===== config.mk =====
export PLATFORM = asap7
export DESIGN_NAME = bus_arbiter
export DESIGN_NICKNAME = d
export VERILOG_FILES = /design/src/rtl/bus_arbiter_pkg.sv /design/src/rtl/bus_arbiter_rr.sv /design/src/rtl/bus_arbiter.sv
export SDC_FILE = /design/constraint.sdc
export NUM_CORES = 1
export LEC_CHECK = 0
export ABC_AREA = 0
export BUFFER_PORTS_ARGS = -buffer_cell BUFx2_ASAP7_75t_R
export CORE_ASPECT_RATIO = 0.6
export CORE_MARGIN = 1
export CORE_UTILIZATION = 50
export CORNER = BC
export CTS_CLUSTER_SIZE = 25
export DETAILED_ROUTE_END_ITERATION = 16
export GPL_TIMING_DRIVEN = 1
export HOLD_SLACK_MARGIN = 2.0
export PLACE_DENSITY_LB_ADDON = 0.2
export REMOVE_ABC_BUFFERS = 1
export SLEW_MARGIN = 20
export SYNTH_ARGS = -nofsm -noshare
export SYNTH_HDL_FRONTEND = slang
export SYNTH_SLANG_ARGS = --single-unit
export TNS_END_PERCENT = 5

===== constraint.sdc =====
# times in ps, capacitances in fF
create_clock -name clock -period 170 [get_ports clock]
set_clock_uncertainty 10 [all_clocks]
set_input_delay 8.5 -clock clock [delete_from_list [all_inputs] [get_ports clock]]
set_output_delay 8.5 -clock clock [all_outputs]
set_load 10 [all_outputs]

===== src/rtl/bus_arbiter_pkg.sv =====
// Shared definitions for the round-robin bus arbiter: state encoding,
// default parameters, counter width and small helpers.
package bus_arbiter_pkg;

   typedef enum logic [1:0] {
      ST_IDLE       = 2'd0,
      ST_GRANTED    = 2'd1,
      ST_ACTIVE     = 2'd2,
      ST_TURNAROUND = 2'd3
   } arb_state_e;

   localparam int DEF_NUM_REQ       = 4;
   localparam int DEF_GRANT_TIMEOUT = 16;
   localparam int WAIT_CNT_W        = 8;
   localparam int MAX_REQ           = 8;

   function automatic logic [2:0] onehot_to_idx(input logic [MAX_REQ-1:0] oh);
      logic [2:0] idx;
      idx = '0;
      for (int i = 0; i < MAX_REQ; i++) begin
         if (oh[i]) idx = 3'(i);
      end
      return idx;
   endfunction

   function automatic logic [WAIT_CNT_W-1:0] sat_inc(input logic [WAIT_CNT_W-1:0] v);
      return (v == '1) ? v : v + 1'b1;
   endfunction

endpackage


===== src/rtl/bus_arbiter_rr.sv =====
// Combinational round-robin search: first requesting index at or after
// the pointer, wrapping around the request vector.
module rr_priority_select
   import bus_arbiter_pkg::*;
#(
   parameter int NUM_REQ = DEF_NUM_REQ,
   parameter int IDX_W   = 2
) (
   input  logic [NUM_REQ-1:0] request,
   input  logic [IDX_W-1:0]   pointer,
   output logic [NUM_REQ-1:0] winner,
   output logic               valid
);

   always_comb begin
      int             idx;
      logic [IDX_W-1:0] idx_sel;
      winner  = '0;
      valid   = 1'b0;
      idx     = 0;
      idx_sel = '0;
      for (int i = 0; i < NUM_REQ; i++) begin
         idx = int'(pointer) + i;
         if (idx >= NUM_REQ) idx = idx - NUM_REQ;
         idx_sel = IDX_W'(idx);
         if (!valid && request[idx_sel]) begin
            winner[idx_sel] = 1'b1;
            valid           = 1'b1;
         end
      end
   end

endmodule


===== src/rtl/bus_arbiter.sv =====
// Round-robin bus arbiter: grants one master at a time, tracks the bus
// transaction strobes and revokes grants that are never used.
module bus_arbiter
   import bus_arbiter_pkg::*;
#(
   parameter int NUM_REQ       = DEF_NUM_REQ,
   parameter int GRANT_TIMEOUT = DEF_GRANT_TIMEOUT
) (
   input  logic               clock,
   input  logic               reset,
   input  logic [NUM_REQ-1:0] request,
   input  logic               begin_transactionIN,
   input  logic               end_transactionIN,
   input  logic               errorIN,
   output logic [NUM_REQ-1:0] granted,
   output logic               bus_idle,
   output logic               timeout_pulse
);

   localparam int IDX_W = (NUM_REQ > 1) ? $clog2(NUM_REQ) : 1;

   arb_state_e            state_q, state_d;
   logic [NUM_REQ-1:0]    granted_q, granted_d;
   logic                  timeout_pulse_q, timeout_pulse_d;
   logic                  bus_idle_q, bus_idle_d;
   logic [WAIT_CNT_W-1:0] wait_cnt_q, wait_cnt_d;
   logic [IDX_W-1:0]      last_winner_q, last_winner_d;

   logic [IDX_W-1:0]      rr_ptr;
   logic [NUM_REQ-1:0]    rr_winner;
   logic                  rr_valid;
   logic [WAIT_CNT_W-1:0] wait_cnt_inc;
   logic                  owner_req;

   assign rr_ptr       = (last_winner_q == IDX_W'(NUM_REQ - 1)) ? '0 : last_winner_q + 1'b1;
   assign owner_req    = |(request & granted_q);
   assign wait_cnt_inc = sat_inc(wait_cnt_q);

   rr_priority_select #(
      .NUM_REQ (NUM_REQ),
      .IDX_W   (IDX_W)
   ) u_rr (
      .request (request),
      .pointer (rr_ptr),
      .winner  (rr_winner),
      .valid   (rr_valid)
   );

   always_comb begin
      state_d         = state_q;
      granted_d       = granted_q;
      timeout_pulse_d = 1'b0;
      wait_cnt_d      = wait_cnt_q;
      last_winner_d   = last_winner_q;
      unique case (state_q)
         ST_IDLE: begin
            if (rr_valid) begin
               state_d       = ST_GRANTED;
               granted_d     = rr_winner;
               wait_cnt_d    = '0;
               last_winner_d = IDX_W'(onehot_to_idx(MAX_REQ'(rr_winner)));
            end
         end
         ST_GRANTED: begin
            wait_cnt_d = wait_cnt_inc;
            // A single-word transfer shows begin and end together and skips ACTIVE.
            if (begin_transactionIN && end_transactionIN) begin
               state_d   = ST_TURNAROUND;
               granted_d = '0;
            end else if (begin_transactionIN) begin
               state_d = ST_ACTIVE;
            end else if (!owner_req) begin
               state_d   = ST_TURNAROUND;
               granted_d = '0;
            end else if (wait_cnt_inc >= WAIT_CNT_W'(GRANT_TIMEOUT)) begin
               state_d         = ST_TURNAROUND;
               granted_d       = '0;
               timeout_pulse_d = 1'b1;
            end
         end
         ST_ACTIVE: begin
            if (end_transactionIN || errorIN) begin
               state_d   = ST_TURNAROUND;
               granted_d = '0;
            end
         end
         ST_TURNAROUND: begin
            state_d   = ST_IDLE;
            granted_d = '0;
         end
         default: begin
            state_d   = ST_IDLE;
            granted_d = '0;
         end
      endcase
      bus_idle_d = (state_d == ST_IDLE) || (state_d == ST_TURNAROUND);
   end

   always_ff @(posedge clock) begin
      if (!reset) begin
         state_q         <= ST_IDLE;
         granted_q       <= '0;
         timeout_pulse_q <= 1'b0;
         bus_idle_q      <= 1'b1;
         wait_cnt_q      <= '0;
         last_winner_q   <= IDX_W'(NUM_REQ - 1);
      end else begin
         state_q         <= state_d;
         granted_q       <= granted_d;
         timeout_pulse_q <= timeout_pulse_d;
         bus_idle_q      <= bus_idle_d;
         wait_cnt_q      <= wait_cnt_d;
         last_winner_q   <= last_winner_d;
      end
   end

   assign granted       = granted_q;
   assign bus_idle      = bus_idle_q;
   assign timeout_pulse = timeout_pulse_q;

endmodule


==> results.toml, run 1 <==
[synthesis]
syn_avg_cell_area_um2 = 0.117
yosysWarningCount = 1
syn-instance-count = 139
synth_async_sr_flop_share_pct = 0
postSynthRegisterBits = 18
ys_dominant_reg_cell = "DFFHQNx1_ASAP7_75t_R"
yosysSeqAreaShare_pct = 32.3
syn-cell-area_um2 = 16.3
synth.distinct_cells = 29

[timing]
setup_tns_ps = -42.0
max-slew-margin-rel_pct = 86.3
final.min_clock_period_ps = 178
timing.final.hold_violations = 0
count_of_pins_over_their_slew_limit = 0
timing.fmax_mhz = 5600
rsz0062_at_grt = "true"
post-route-worst-setup-slack_ps = -8.45
final.period_utilization_pct = 105
tightest_slew_ps = 43.8
setup_viol_count_final = 6

[setup_path]
worst_ep_required_time_ps = 187
crit_path_frequent_cell = "OR4x2_ASAP7_75t_R"
cp_slowest_stage_delay_ps = 45
reg2reg_from = "wait_cnt_q[3]"
cp.arrival_ps = 195
setup.worst_path.class = "reg -> reg"
cp_num_buf_inv = 0
critical_path.reg2reg.endpoint = "wait_cnt_q[1]"
timing.critical_path.cells = "OR4x2, OR4x2, NOR2x2, AO21x1, AO32x2"
reg2reg_slack_ps = -8
critical_path.startpoint_type = "register"
slowest_stage = "DFFHQNx1_ASAP7_75t_R"
worstSetupPathDepth = 5
cp-end-kind = "register"
crit_family = "simple AND/OR/NAND/NOR gates"
r2r.worst_path.cells = 5
worst-path-max-fanout = 6

[route]
drc_errors = 0
detail_route.wl_per_cell_um = 1.58
drt_pre_antenna_iters = 3
routed_wirelength_um = 321
starting_drc_count_in_detailed_routing = 26
vias_per_cell = 6.84
antenna_violating_nets_post_route = 0
num_vias = 1389

[global_route]
first_global_vias = 1247
grt.overflow.total = 0
global_route.usage.total_pct = 6.91
grt_pass1_wl_um = 537
grt_start_max_net_pins = 19

[status]
status = "finished with violations"
violations_in_the_final_reports = "setup timing"

[final_layout]
num-nets-final = 181
diodes = 0
layout-area-overhead-vs-synth_pct = 23.1
nFillCells = 157
final_cell_mix = "INVx1_ASAP7_75t_R, BUFx3_ASAP7_75t_R, BUFx2_ASAP7_75t_R"
postLayoutCellArea_um2 = 20.0
most_frequent_standard_cell_in_the_layout_excluding_fill_and_tap_cells = "INVx1_ASAP7_75t_R"
post_route_cells_drive_above_1_share_pct = 43.3

[floorplanning]
rows = 16
pin_count = 15
initial_utilization_pct = 51.7
core_region_area_um2 = 31.5
dieWidth_um = 9.36
design.die.area_um2 = 60.1
die_height_um = 6.42

[cts]
numCtsBuffers = 3
clk-insertion-delay-late_ps = 34
cts.root.buffer_cell = "BUFx2_ASAP7_75t_R"
cts.reportedPaths.clkPinSlew_ps = 24
clockBufferDepth = 2
cts_post_setup_buffers_inserted = 0
tritoncts = "done"
clock-sinks = 18
cts.htree.levels = 1

[power]
power-per-cell-area_nw_per_um2 = 22900
vdd_ir_drop_max_mv = 4.72
share_clk_of_total_power_pct = 19.6
power.share.sequential_pct = 41.2
total_switching_power_uw = 160
internal_power_uw = 300
sw_share_pct = 34.8
total_power_uw = 459
static-leakage-power_uw = 0.0134
p_comb_share_pct = 39.2

[run]
timing.max_cap.violations = 0

[min_path]
hold_path_startpoint = "reset"
hold_endpoint = "wait_cnt_q[0]"
hold_class = "in -> reg"
whs_path_depth = 3

[placement]
post-dp-hpwl_um = 246
placedInstanceArea_um2 = 19.4
buffer_ports.inserted = 14
place_congestion = 0.518
per-stage QoR:
stage                     hold WS, ps  utilization, %  worst slack (ps)  cells
after floorplan                 -1.27               -             -22.2    131
after global placement           30.2            61.6             -11.0    197
after detailed placement         30.2            61.6             -14.2    197
after CTS                        2.92            63.1             -6.38    203
after global routing             3.97            63.6             -13.3    203
final                            3.99            63.6             -8.45    203
worst max-delay path by stage:
stage	slack, ps	endpoint	start
after global routing	-13	wait_cnt_q[1]	wait_cnt_q[3]
after floorplan	-22	wait_cnt_q[1]	wait_cnt_q[0]
after global placement	-11	wait_cnt_q[2]	wait_cnt_q[3]
final	-8	wait_cnt_q[1]	wait_cnt_q[3]
after CTS	-6	wait_cnt_q[1]	wait_cnt_q[3]
after detailed placement	-14	wait_cnt_q[1]	wait_cnt_q[3]
worst min-delay path, cell delays in order:
cell                delay (ps)
BUFx2_ASAP7_75t_R           10
BUFx2_ASAP7_75t_R           24
OA21x2_ASAP7_75t_R          18
routing by layer:
| layer | up-vias | part of all wire [%] | wire length [µm] | GRT usage, % |
|---|---|---|---|---|
| M7 | - | 0 | 0 | 0 |
| M6 | 0 | 0 | 0 | 0 |
| M5 | 0 | 3.4 | 11 | 1.83 |
| M4 | 16 | 13 | 42 | 2.38 |
| M3 | 100 | 45 | 143 | 12.1 |
| M2 | 723 | 38 | 123 | 17.5 |
| M1 | 550 | - | - | - |
sequential cells by signal (all words and copies together), names as in the netlist:
signal         flops
granted            4
wait_cnt_q         8
bus_idle           1
state_q            2
timeout_pulse      1
last_winner_q      2
cell type report:
type / count / area, µm² / area share [%]
multi-input cells: 88 / 9.46 / 47.2
flip-flops and latches: 18 / 5.26 / 26.3
repair buffers: 36 / 2.92 / 14.6
inverters: 25 / 1.12 / 5.60
well taps: 32 / 0.933 / 4.66
clock buffers: 4 / 0.335 / 1.67
power groups by stage:
stage | logic (µW) | registers, µW | clock network [µW]
floorplan | 114 | 206 | 0
global placement | 174 | 195 | 0
detailed placement | 175 | 195 | 0
CTS | 177 | 189 | 92.1
global route | 187 | 190 | 95.5
finish | 180 | 189 | 90.2
cell usage after synthesis (2+ instances only):
cell | instances | share of area (%)
NOR3x1_ASAP7_75t_R | 2 | 2.0
NAND2x1_ASAP7_75t_R | 5 | 2.7
AND2x2_ASAP7_75t_R | 7 | 3.8
AND3x1_ASAP7_75t_R | 5 | 2.7
AO21x1_ASAP7_75t_R | 13 | 7.0
OR3x1_ASAP7_75t_R | 3 | 1.6
INVx1_ASAP7_75t_R | 24 | 6.5
OR4x2_ASAP7_75t_R | 3 | 2.2
OR4x1_ASAP7_75t_R | 2 | 1.3
OA21x2_ASAP7_75t_R | 8 | 5.0
DFFHQNx1_ASAP7_75t_R | 18 | 32
AO22x1_ASAP7_75t_R | 6 | 4.8
AO32x1_ASAP7_75t_R | 2 | 1.4
OA211x2_ASAP7_75t_R | 2 | 1.4
BUFx2_ASAP7_75t_R | 8 | 3.6
OAI21x1_ASAP7_75t_R | 7 | 5.0
AND4x1_ASAP7_75t_R | 5 | 3.1
NOR2x1_ASAP7_75t_R | 4 | 2.2
AO32x2_ASAP7_75t_R | 5 | 4.0
logic make-up (layout without fill, tap and decap cells):
kind of cell,after synthesis,after routing,synth area share [%]
AND/OR/NAND/NOR,41,41,25.1
flip-flops,18,18,32.3
XOR/XNOR,1,1,0.986
AO/OA/AOI/OAI,46,46,31.3
buffers and inverters,33,65,10.4
what timing repair did:
action | CTS | global route
hold buffers | 2 | 0
setup endpoints to repair | 9 | 9
pin swaps | 8 | 2
endpoints found under the hold margin | 11 | 0
resized for setup | 1 | 2
(Power assumes the default switching activity.)
==> run 2, diff against run 1 <==
--- a/config.mk
+++ b/config.mk
@@ -7,7 +7,7 @@
 export LEC_CHECK = 0
 export ABC_AREA = 0
 export BUFFER_PORTS_ARGS = -buffer_cell BUFx2_ASAP7_75t_R
-export CORE_ASPECT_RATIO = 0.6
+export CORE_ASPECT_RATIO = 0.7
 export CORE_MARGIN = 1
 export CORE_UTILIZATION = 50
 export CORNER = BC
==> run 2 against run 1 <==
Net effect: the flow still finishes with violations (setup timing); first-iteration DRC count decreased by 62%; critical path depth unchanged; worst hold slack improved by 3.5 ps; global-route usage increased by 0.26 points; critical path type unchanged; largest power group unchanged.
==> results.toml, run 2 (synthesized netlist as in run 1, its figures left out) <==
[status]
violations_in_the_final_reports = "setup timing"
status = "finished with violations"

[setup_path]
timing.critical_path.cells = "OR4x2, OR4x2, NOR2x2, OA21x2, OA21x2"
reg2reg_from = "wait_cnt_q[3]"
cp-end-kind = "register"
startpoint_of_the_most_critical_setup_path = "wait_cnt_q[3]"
worstSetupPathDepth = 5
r2r.worst_path.cells = 5
critical_path.reg2reg.endpoint = "wait_cnt_q[0]"
crit_family = "simple AND/OR/NAND/NOR gates"
cp_slowest_stage_delay_ps = 41
reg2reg_slack_ps = -7
slowest_stage = "DFFHQNx1_ASAP7_75t_R"
worst-path-max-fanout = 6
cp.arrival_ps = 193
worst_ep_required_time_ps = 186
cp_num_buf_inv = 0
setup.worst_path.class = "reg -> reg"
critical_path.startpoint_type = "register"
critPathCapture = "wait_cnt_q[0]"

[final_layout]
most_frequent_standard_cell_in_the_layout_excluding_fill_and_tap_cells = "INVx1_ASAP7_75t_R"
nFillCells = 175
final_cells = 206
diodes = 0
flip_flop_count_of_the_largest_register_after_layout = 8
postLayoutCellArea_um2 = 20.0
layout-area-overhead-vs-synth_pct = 22.8
largest_register = "wait_cnt_q"
num-nets-final = 183
final_cell_mix = "INVx1_ASAP7_75t_R, BUFx3_ASAP7_75t_R, BUFx2_ASAP7_75t_R"
post_route_cells_drive_above_1_share_pct = 42.4

[floorplanning]
core_region_area_um2 = 31.0
initial_utilization_pct = 52.5
rows = 17
pin_count = 15
dieWidth_um = 8.82
die_height_um = 6.77
design.die.area_um2 = 59.7

[placement]
post-place-ws_ps = -14.1
place_congestion = 0.487
post-dp-hpwl_um = 255
buffer_ports.inserted = 14
post-place-cells = 198
placedInstanceArea_um2 = 19.4

[route]
starting_drc_count_in_detailed_routing = 10
vias_per_cell = 6.56
num_vias = 1352
drc_errors = 0
antenna_violating_nets_post_route = 0
drt_pre_antenna_iters = 4
detail_route.wl_per_cell_um = 1.54
routed_wirelength_um = 318

[timing]
timing.final.hold_violations = 0
final.min_clock_period_ps = 177
final.period_utilization_pct = 104
hold_ws_ps = 7.49
tightest_slew_ps = 40.5
rsz0062_at_grt = "true"
setup_viol_count_final = 7
post-route-worst-setup-slack_ps = -6.71
max-slew-margin-rel_pct = 87.3
count_of_pins_over_their_slew_limit = 0
timing.fmax_mhz = 5660

[cts]
cts.root.buffer_cell = "BUFx2_ASAP7_75t_R"
tritoncts = "done"
cts.reportedPaths.clkPinSlew_ps = 20
clock-sinks = 18
cts_resized = 0
numCtsBuffers = 3
cts.htree.levels = 1
clk-insertion-delay-late_ps = 33
clockBufferDepth = 2

[global_route]
grt.overflow.total = 0
first_global_vias = 1294
global_route.usage.total_pct = 7.16
grt_start_max_net_pins = 12
grt_pass1_wl_um = 543

[run]
timing.max_cap.violations = 0

[min_path]
hold_class = "in -> reg"
whs_path_depth = 5

[power]
power-per-cell-area_nw_per_um2 = 21700
vdd_ir_drop_max_mv = 4.65
static-leakage-power_uw = 0.0135
-- run 2: cell types whose count changed in the layout (fill, tap and decap cells not counted), sizes merged --
cell  change
BUF       +1
-- run 2: power by group --
group,total [µW],switching (µW),internal (µW),leakage [µW]
clock network,70.9,46.8,24.2,0.000130
logic,174,95.3,79.1,0.0105
registers,189,9.01,180,0.00287
total,434,151,283,0.0135
-- run 2: cell type report --
type / count / area, µm² / share of cell area, %
inverters: 25 / 1.11 / 5.55
repair buffers: 38 / 3.08 / 15.4
clock buffers: 3 / 0.219 / 1.09
flip-flops and latches: 18 / 5.25 / 26.3
well taps: 34 / 0.991 / 4.96
multi-input cells: 88 / 9.33 / 46.7
-- run 2: worst min-delay path by stage --
stage | slack, ps | to | from
after floorplan | -1 | wait_cnt_q[0] | reset
after global placement | 24 | granted[2] | reset
after detailed placement | 24 | granted[2] | reset
after CTS | 6 | timeout_pulse | begin_transactionIN
after global routing | 7 | timeout_pulse | begin_transactionIN
final | 7 | timeout_pulse | begin_transactionIN
-- run 2: tightest hold or removal path, stage by stage --
cell,delay [ps]
BUFx2_ASAP7_75t_R,10
BUFx2_ASAP7_75t_R,14
INVx1_ASAP7_75t_R,7
OA21x2_ASAP7_75t_R,13
AND3x1_ASAP7_75t_R,11
-- run 2: stage by stage --
step | setup TNS (ps) | utilization, % | power, µW
finish | -37.6 | 64.5 | 434
global placement | -70.1 | 62.5 | 365
detailed placement | -97.1 | 62.5 | 367
CTS | -25.5 | 64.5 | 435
global route | -63.2 | 64.5 | 446
floorplan | -206 | - | 320
-- run 2: what timing repair did --
action | in CTS | in global routing
pin swaps | 8 | 1
hold buffers | 3 | 0
hold endpoints to repair | 5 | 0
endpoints found under the setup margin | 8 | 8
setup buffers | 2 | 0
-- run 2: per-layer routing --
| layer | GRT usage (%) | wire (µm) |
|---|---|---|
| M4 | 2.64 | 32 |
| M2 | 16.0 | 126 |
| M6 | 0 | 0 |
| M3 | 14.7 | 149 |
| M5 | 1.25 | 9 |
| M7 | 0 | 0 |
==> run 3, diff against run 2 <==
--- a/config.mk
+++ b/config.mk
@@ -20,5 +20,7 @@
 export SLEW_MARGIN = 20
 export SYNTH_ARGS = -nofsm -noshare
 export SYNTH_HDL_FRONTEND = slang
+export SYNTH_HIERARCHICAL = 1
+export SYNTH_MINIMUM_KEEP_SIZE = 0
 export SYNTH_SLANG_ARGS = --single-unit
 export TNS_END_PERCENT = 5
==> run 3 against run 2 <==
Net effect: the flow still finishes with violations (setup timing); clock-buffer cell count grew 1; synthesized cell count decreased by 3.6%; register-to-register slack worse by 12 ps; setup slack got worse by 12 ps; critical path type unchanged; die area shrank 0.21%; sequential share of layout area decreased by 0.69 points; area after synthesis down 0.26%; critical path depth grew 3; global-route usage up 0.52 points.
==> results.toml, run 3 <==
[route]
drc_errors = 0
drt_pre_antenna_iters = 3
vias_per_cell = 6.73
m4_length_um = 30
m2_wire_length_um = 140
antenna_violating_nets_post_route = 0
starting_drc_count_in_detailed_routing = 15
routed_wirelength_um = 344
detail_route.wl_per_cell_um = 1.67
dr_wl_m3_um = 165
num_vias = 1387

[status]
violations_in_the_final_reports = "setup timing"
status = "finished with violations"

[floorplanning]
initial_utilization_pct = 52.4
die_height_um = 6.77
dieWidth_um = 8.81
rows = 17
design.die.area_um2 = 59.6
pin_count = 15
core_region_area_um2 = 31.0

[synthesis]
syn-cell-area_um2 = 16.2
synth.distinct_cells = 29
yosysSeqAreaShare_pct = 32.3
yosysWarningCount = 33
synth_commonest_cells = "INVx1_ASAP7_75t_R, DFFHQNx1_ASAP7_75t_R, AO21x1_ASAP7_75t_R, OA21x2_ASAP7_75t_R, OAI21x1_ASAP7_75t_R"
netlist.area_leader.share_pct = 32.3
ys_dominant_reg_cell = "DFFHQNx1_ASAP7_75t_R"
syn_avg_cell_area_um2 = 0.121
synth.largest_area_cell = "DFFHQNx1_ASAP7_75t_R"
synth.top_cells.by_area = "DFFHQNx1_ASAP7_75t_R, OAI21x1_ASAP7_75t_R, AO21x1_ASAP7_75t_R"
synth_most_common_cell = "INVx1_ASAP7_75t_R"
syn-instance-count = 134
synth_async_sr_flop_share_pct = 0
postSynthRegisterBits = 18

[setup_path]
cp-end-kind = "register"
critical_path.startpoint_type = "register"
worst_ep_required_time_ps = 185
worst-path-max-fanout = 5
cp.arrival_ps = 204
setup.worst_path.class = "reg -> reg"

[cts]
cts.reportedPaths.clkPinSlew_ps = 25
clock-sinks = 18
numCtsBuffers = 3
clockBufferDepth = 2
cts.root.buffer_cell = "BUFx2_ASAP7_75t_R"
cts_post_setup_buffers_inserted = 0
tritoncts = "done"
clk-insertion-delay-late_ps = 34
cts.htree.levels = 1

[timing]
final.min_clock_period_ps = 189
final.period_utilization_pct = 111
timing.final.hold_violations = 0
count_of_pins_over_their_slew_limit = 0
rsz0062_at_grt = "true"
max-slew-margin-rel_pct = 84.9
post-route-worst-setup-slack_ps = -19.1
setup_viol_count_final = 11
timing.fmax_mhz = 5290
hold_ws_ps = 4.94
tightest_slew_ps = 48.4

[power]
p_comb_share_pct = 52.2
static-leakage-power_uw = 0.0139
total_switching_power_uw = 234
power-per-cell-area_nw_per_um2 = 29600
internal_power_uw = 374
sw_share_pct = 38.5
power.share.sequential_pct = 32.7
share_clk_of_total_power_pct = 15.1
vdd_ir_drop_max_mv = 7.27

[final_layout]
diodes = 0
multi_input_area_um2 = 9.56
layout-area-overhead-vs-synth_pct = 26.4
post_route_cells_drive_above_1_share_pct = 43.6
num-nets-final = 182
largest_register = "wait_cnt_q"
utilization_pct = 66.2
flip_flop_count_of_the_largest_register_after_layout = 8
seqCellArea_um2 = 5.25
final_cell_mix = "INVx1_ASAP7_75t_R, BUFx2_ASAP7_75t_R, BUFx3_ASAP7_75t_R"
nFillCells = 163

[global_route]
global_route.usage.total_pct = 7.68
first_global_vias = 1287
grt_start_max_net_pins = 11
grt.overflow.total = 0
grt_pass1_wl_um = 580

[placement]
post-dp-hpwl_um = 273
buffer_ports.inserted = 14
place_congestion = 0.495

[min_path]
hold_class = "in -> reg"

[run]
timing.max_cap.violations = 0
==> run 3: cell families (layout without fill, tap and decap cells) <==
logic type / after synthesis / in the layout / share of synthesized area, %
compound gates: 49 / 49 / 33.3
xor+xnor: 2 / 2 / 1.98
buf+inv: 27 / 65 / 9.52
flops: 18 / 18 / 32.3
simple gates: 38 / 38 / 22.8
==> run 3: metal layers <==
metal,share of wire [%],up-vias,GRT usage [%]
M1,-,552,-
M5,2.3,0,1.79
M3,48,80,15.9
M7,0,-,0
M2,41,745,16.9
M4,8.7,10,2.57
M6,0,0,0
==> run 3: worst max-delay path, cell delays in order (launching register included) <==
cell and delay (ps):
DFFHQNx1_ASAP7_75t_R 45, XOR2x2_ASAP7_75t_R 33, INVx5_ASAP7_75t_R 8, OA21x2_ASAP7_75t_R 13, OA211x2_ASAP7_75t_R 24, INVx2_ASAP7_75t_R 6
AOI211x1_ASAP7_75t_R 12, AO21x1_ASAP7_75t_R 19, NAND2x1_ASAP7_75t_R 8
==> run 3: path summary, 6_finish.rpt <==
path,start,end,slack (ps),cells past startpoint
worst min-delay path,begin_transactionIN,timeout_pulse,5,5
worst max register to register,last_winner_q[1],last_winner_q[0],-19,8
worst max-delay path,last_winner_q[1],last_winner_q[0],-19,8
worst min register to register,wait_cnt_q[5],wait_cnt_q[5],33,1
==> run 3: power by group through the flow <==
stage,Clock [µW],Sequential [µW],Combinational (µW)
2_1_floorplan,0,221,208
3_3_place_gp,0,206,302
3_5_place_dp,0,206,306
4_1_cts,92.3,199,316
5_1_grt,96.2,200,327
6_report,91.8,199,317
==> run 3: area by class of cell <==
class	count	share of cell area (%)
clock buffer	4	1.63
sequential	18	25.6
multi-input combinational	89	46.6
inverter	22	5.05
timing repair buffer	39	16.3
tap	34	4.83
==> run 3: repair_timing <==
action / in CTS / in global routing
pin swaps: 11 / 9
setup endpoints to repair: 16 / 16
hold buffers: 3 / 0
hold endpoints to repair: 8 / 0
gates resized for setup: 6 / 2
==> run 3: through the flow <==
step / TNS [ps] / cells / worst slack, ps / power, µW / cell area (µm²)
after floorplan: -404 / 129 / -52.7 / 430 / 15.7
after global routing: -131 / 206 / -22.3 / 624 / 20.5
after CTS: -76.4 / 206 / -19.9 / 607 / 20.4
final: -82.9 / 206 / -19.1 / 608 / 20.5
after global placement: -153 / 199 / -19.1 / 508 / 19.7
after detailed placement: -180 / 199 / -20.3 / 512 / 19.7
